$ cat src/rtl/dc_ipu_filter_phase_gen.sv
// Per-line source-phase generator for the cubic scaler: steps a fixed-point source
// position per output pixel and emits the fractional phase plus four clamped tap indices.
module dc_ipu_filter_phase_gen #(
    parameter int unsigned COORD_WIDTH        = 12,
    parameter int unsigned STEP_FRACT_WIDTH   = 16,
    parameter int unsigned WEIGHT_WIDTH       = 10,
    parameter int unsigned WEIGHT_FRACT_WIDTH = 8
) (
    input  logic                                     clk,
    input  logic                                     reset,
    input  logic                                     start,
    input  logic                                     abort,
    input  logic [COORD_WIDTH-1:0]                   src_len,
    input  logic [COORD_WIDTH-1:0]                   dst_len,
    input  logic [COORD_WIDTH+STEP_FRACT_WIDTH-1:0]  step,
    input  logic [COORD_WIDTH+STEP_FRACT_WIDTH-1:0]  offset,
    output logic                                     out_valid,
    input  logic                                     out_ready,
    output logic [WEIGHT_WIDTH-1:0]                  out_alpha,
    output logic [3:0][COORD_WIDTH-1:0]              out_taps,
    output logic                                     out_last,
    output logic                                     busy,
    output logic                                     done
);

    localparam int unsigned PosWidth = COORD_WIDTH + 1 + STEP_FRACT_WIDTH;
    localparam int unsigned SWidth   = COORD_WIDTH + 3;

    typedef enum logic {StIdle, StRun} state_t;

    state_t                                state_q;
    logic [PosWidth-1:0]                   pos_q;
    logic [COORD_WIDTH-1:0]                cnt_q;
    logic [COORD_WIDTH-1:0]                src_len_q;
    logic [COORD_WIDTH-1:0]                dst_len_q;
    logic [COORD_WIDTH+STEP_FRACT_WIDTH-1:0] step_q;

    logic [PosWidth:0]                     pos_sum;
    logic [PosWidth-1:0]                   pos_step;
    logic [PosWidth-1:0]                   pos_start;
    logic                                  is_last;

    function automatic logic [WEIGHT_WIDTH-1:0] calc_alpha(input logic [PosWidth-1:0] p);
        return WEIGHT_WIDTH'(p[STEP_FRACT_WIDTH-1 -: WEIGHT_FRACT_WIDTH]);
    endfunction

    // Signed clamp so idx-1 below zero and idx+2 beyond the line both fold onto the edge.
    function automatic logic [3:0][COORD_WIDTH-1:0] calc_taps(input logic [PosWidth-1:0] p,
                                                               input logic [COORD_WIDTH-1:0] len);
        logic [COORD_WIDTH:0]     idx;
        logic signed [SWidth-1:0] base;
        logic signed [SWidth-1:0] hi;
        logic signed [SWidth-1:0] t;
        logic [3:0][COORD_WIDTH-1:0] res;
        idx  = p[PosWidth-1:STEP_FRACT_WIDTH];
        base = $signed({2'b00, idx}) - $signed(SWidth'(1));
        hi   = $signed({3'b000, len}) - $signed(SWidth'(1));
        for (int k = 0; k < 4; k++) begin
            t = base + $signed(SWidth'(k));
            if (t < $signed(SWidth'(0))) begin
                t = '0;
            end else if (t > hi) begin
                t = hi;
            end
            res[k] = t[COORD_WIDTH-1:0];
        end
        return res;
    endfunction

    always_comb begin
        pos_sum   = {1'b0, pos_q} + (PosWidth + 1)'(step_q);
        pos_step  = pos_sum[PosWidth] ? '1 : pos_sum[PosWidth-1:0];
        pos_start = {1'b0, offset};
        is_last   = (cnt_q == dst_len_q - COORD_WIDTH'(1));
    end

    always_ff @(posedge clk or posedge reset) begin
        if (reset) begin
            state_q   <= StIdle;
            pos_q     <= '0;
            cnt_q     <= '0;
            src_len_q <= '0;
            dst_len_q <= '0;
            step_q    <= '0;
            out_valid <= 1'b0;
            out_alpha <= '0;
            out_taps  <= '0;
            out_last  <= 1'b0;
            busy      <= 1'b0;
            done      <= 1'b0;
        end else begin
            done <= 1'b0;
            case (state_q)
                StIdle: begin
                    if (start) begin
                        if (dst_len != '0) begin
                            state_q   <= StRun;
                            src_len_q <= src_len;
                            dst_len_q <= dst_len;
                            step_q    <= step;
                            pos_q     <= pos_start;
                            cnt_q     <= '0;
                            out_valid <= 1'b1;
                            busy      <= 1'b1;
                            out_alpha <= calc_alpha(pos_start);
                            out_taps  <= calc_taps(pos_start, src_len);
                            out_last  <= (dst_len == COORD_WIDTH'(1));
                        end else begin
                            done <= 1'b1;
                        end
                    end
                end
                StRun: begin
                    // Abort takes priority over a coincident final handshake: no done.
                    if (abort) begin
                        state_q   <= StIdle;
                        out_valid <= 1'b0;
                        busy      <= 1'b0;
                        out_last  <= 1'b0;
                    end else if (out_ready) begin
                        if (is_last) begin
                            state_q   <= StIdle;
                            out_valid <= 1'b0;
                            busy      <= 1'b0;
                            out_last  <= 1'b0;
                            done      <= 1'b1;
                        end else begin
                            cnt_q     <= cnt_q + COORD_WIDTH'(1);
                            pos_q     <= pos_step;
                            out_alpha <= calc_alpha(pos_step);
                            out_taps  <= calc_taps(pos_step, src_len_q);
                            out_last  <= (cnt_q + COORD_WIDTH'(1) == dst_len_q - COORD_WIDTH'(1));
                        end
                    end
                end
                default: state_q <= StIdle;
            endcase
        end
    end

endmodule

$ cat config.mk
export PLATFORM = asap7
export DESIGN_NAME = dc_ipu_filter_phase_gen
export DESIGN_NICKNAME = d
export VERILOG_FILES = /design/src/rtl/dc_ipu_filter_phase_gen.sv
export SDC_FILE = /design/constraint.sdc
export NUM_CORES = 1
export LEC_CHECK = 0
export BUFFER_PORTS_ARGS = -buffer_cell BUFx4_ASAP7_75t_R
export CAP_MARGIN = 20
export CORE_ASPECT_RATIO = 2
export CORE_MARGIN = 1
export CORE_UTILIZATION = 30
export CORNER = BC
export CTS_BUF_LIST = BUFx16f_ASAP7_75t_R
export DETAILED_ROUTE_END_ITERATION = 8
export PLACE_DENSITY = 0.48
export SKIP_LAST_GASP = 1
export SYNTH_ARGS = -nofsm -noshare
export SYNTH_HDL_FRONTEND = slang
export SYNTH_SLANG_ARGS = --single-unit
export TNS_END_PERCENT = 20
$ cat constraint.sdc
# times in ps, capacitances in fF
create_clock -name clk -period 820 [get_ports clk]
set_input_delay 164 -clock clk [delete_from_list [all_inputs] [get_ports clk]]
set_output_delay 164 -clock clk [all_outputs]
set_load 2 [all_outputs]
==> results_dict.tcl <==
set metrics [dict create \
    min_to "out_taps[13]$_DFFE_PP0P_" \
    cp_top_family "simple AND/OR/NAND/NOR gates" \
    dr_wl_m4_um 405 \
    grt_max_degree 64 \
    avgViaCountPerCell 7.67 \
    maxSlewViolCount 0 \
    dieArea_um2 841 \
    avgSynthCellArea_um2 0.127 \
    drc_errors 0 \
    nets 2015 \
    yosysUniqueCellTypes 48 \
    post-synth-top-area-cell "DFFASRHQNx1" \
    run_status "finished, final reports clean" \
    max-vdd-ir-drop_mv 3.96 \
    clk_pin_slew_ps 12 \
    wl_m2_um 2270 \
    setup_viol 0 \
    synthArstFlopShare_pct 100 \
    ys_top_cells_by_area "DFFASRHQNx1 25%, XNOR2x2 9.1%, AO21x1 6.5%, NAND2x1 6.0%, OA21x2 5.8%" \
    fin_crit_sh_pct 80.3 \
    grt_pass1_vias 15300 \
    core_area_um2 716 \
    clockBufferDepth 2 \
    fin_hold_ws_ps 37.9 \
    gp_congestion 0.602 \
    antenna_left 0 \
    cp-end-kind "flip-flop" \
    portBuffers 144 \
    cts_tree "done" \
    grt.total_usage_pct 9.85 \
    worstMarginPinSlew_ps 240 \
    drt_pass1_iterations 4 \
    relSlewSlack_pct 25.1 \
    path_cells "OA211x2, OR5x1, AOI21x1, AOI211x1, OR3x1, AND2x2, NAND2x1, OA21x2, OA211x2, AND3x1, XOR2x2, AND3x1, OR2x2, AOI221x1, BUFx3, OR2x2, AO21x1, AOI22x1" \
    std_cell_rows 140 \
    hold_class "reg -> reg" \
    synth-main-ff-cell "DFFASRHQNx1" \
    drtIter0Drc 428 \
    wl_per_cell_um 3.10 \
    cp_slowest_cell "AOI221x1" \
    setup_ws_ps 162 \
    cts_root_buf "BUFx16f" \
    min-delay-start "out_taps[13]$_DFFE_PP0P_" \
    synth_top_cell_area_share_pct 25.4 \
    hold_violations 0 \
    cts_setup_buffers 0 \
    place_worst_setup_slack_ps 140 \
    diodes 0 \
    crit_required_ps 854 \
    crit_fanout 28 \
    path_class "reg -> reg" \
    tns_ps 0 \
    drive_gt1_share_pct 41.7 \
    ys_warn_count 1 \
    synth_seq_cells 145 \
    stdcell_count 2222 \
    cts_resized 0 \
    leakage_uw 0.147 \
    cts_hold_buffers 0 \
    synth_most_common_cell "AO21x1" \
    synth_common_cells "160 x AO21x1, 149 x NAND2x1, 148 x INVx1, 145 x DFFASRHQNx1, 124 x OA21x2" \
    htreeDepth 4 \
    slowest_delay_ps 57 \
    die-height_um 40.0 \
    finalWirelength_um 6890 \
    path_buf_inv 1 \
    area_growth_pct 13.5 \
    dp_cells 2190 \
    grt_pass1_wl_um 9850 \
    r2r_slack_ps 162 \
    period_minus_slack_ps 658 \
    seq_area_frac_synth_pct 25.4 \
    critPathArrivalTime_ps 692 \
    reg2reg_to "out_taps[37]$_DFFE_PP0P_" \
    power.density_mw_per_mm2 13500 \
    hpwlAfterDp_um 5480 \
    cts.sinks 145 \
    numCtsBuffers 17 \
    cap_violations 0 \
    min_path_cells 1 \
    dpl_cell_area_um2 239 \
    vias 17000 \
    rsz0062_at_grt "no" \
    final_cell_area_um2 246 \
    grt.overflow.total 0 \
    clock.fmax_ghz 1.52 \
    initial_utilization_pct 30.3 \
    skew_ps 11.7 \
    io_pins 147 \
    clkLatencyLatePin_ps 57 \
    r2r_start "step_q[1]$_DFFE_PP0P_" \
    wl_m3_um 4040 \
    netlist_area_um2 217 \
    die_w_um 21.0 \
    crit_path_start_kind "flip-flop" \
    reg2reg_depth 18 \
    synthCells 1713 \
]
==> stage by stage <==
| step | util [%] | power (uW) |
|---|---|---|
| 6_report | 34.4 | 3320 |
| 5_1_grt | 34.4 | 3430 |
| 4_1_cts | 34.4 | 3320 |
| 3_5_place_dp | 33.4 | 2980 |
| 3_3_place_gp | 33.4 | 2970 |
| 2_1_floorplan | - | 2610 |
==> cell usage in the layout, fill, tap and decap left out, types with 17 or more instances in the layout <==
master / instances
AND2x2: 85
AND3x1: 63
AND4x1: 22
AO21x1: 160
AO221x1: 29
AOI21x1: 21
BUFx16f: 17
BUFx4: 144
DFFASRHQNx1: 145
INVx1: 149
MAJx2: 28
NAND2x1: 149
NOR2x1: 45
OA211x2: 80
OA21x2: 124
OAI21x1: 40
OR2x2: 68
OR3x1: 66
OR4x1: 27
TIEHIx1: 145
XNOR2x2: 123
XOR2x2: 66
==> flip-flops by register name (all words and copies together), names as in the netlist <==
signal / flops
src_len_q: 12
out_last: 1
busy: 1
step_q: 28
done: 1
out_taps: 48
cnt_q: 12
pos_q: 29
dst_len_q: 12
state_q: 1
==> worst reg2reg max path, delay by kind of cell, from the launching register on <==
kind	cells	stage delay, ps
AO/OA/AOI/OAI	8	235
XOR/XNOR	1	32
buffers and inverters	1	43
flip-flops	1	55
AND/OR/NAND/NOR	8	272
==> logic make-up (layout without fill, tap and decap cells) <==
| family | after synthesis | in the layout | synth area share, % |
|---|---|---|---|
| simple gates | 559 | 559 | 23.7 |
| compound gates | 534 | 534 | 28.2 |
| buf+inv | 249 | 333 | 6.49 |
| xor+xnor | 195 | 195 | 14.5 |
| flops | 145 | 145 | 25.4 |
| fa+ha+maj | 29 | 29 | 1.79 |
| other cells | 2 | 147 | 0.0403 |
==> how the worst max path moves through the flow <==
stage,start,to,cells past startpoint
floorplan,offset[19],out_taps[35]$_DFFE_PP0P_,20
global placement,offset[17],out_taps[35]$_DFFE_PP0P_,18
detailed placement,offset[17],out_taps[35]$_DFFE_PP0P_,18
CTS,step_q[1]$_DFFE_PP0P_,out_taps[37]$_DFFE_PP0P_,18
global route,step_q[1]$_DFFE_PP0P_,out_taps[37]$_DFFE_PP0P_,18
finish,step_q[1]$_DFFE_PP0P_,out_taps[37]$_DFFE_PP0P_,18
==> cell type report <==
cell class	count	area (um^2)
tie	147	6.43
fill	3514	470
tap	280	8.16
clock buffer	17	5.45
sequential	145	55.0
clock inverter	15	1.36
inverter	148	6.50
multi-input combinational	1317	148
timing repair buffer	153	15.6
==> power by group <==
group / leakage, uW / switching, uW / internal [uW] / total (uW)
clock network: 0.00633 / 137 / 199 / 336
logic: 0.124 / 1230 / 1260 / 2490
registers: 0.0171 / 109 / 384 / 493
==> per-layer routing <==
metal / share of wire [%] / GRT usage [%] / up-vias
M7: 0 / 0 / -
M6: 0 / 0 / 0
M5: 2.6 / 2.22 / 2
M4: 5.9 / 2.23 / 99
M3: 59 / 24.1 / 810
M2: 33 / 18.4 / 9846
M1: - / - / 6289
Power figures use the tool's default switching activity.
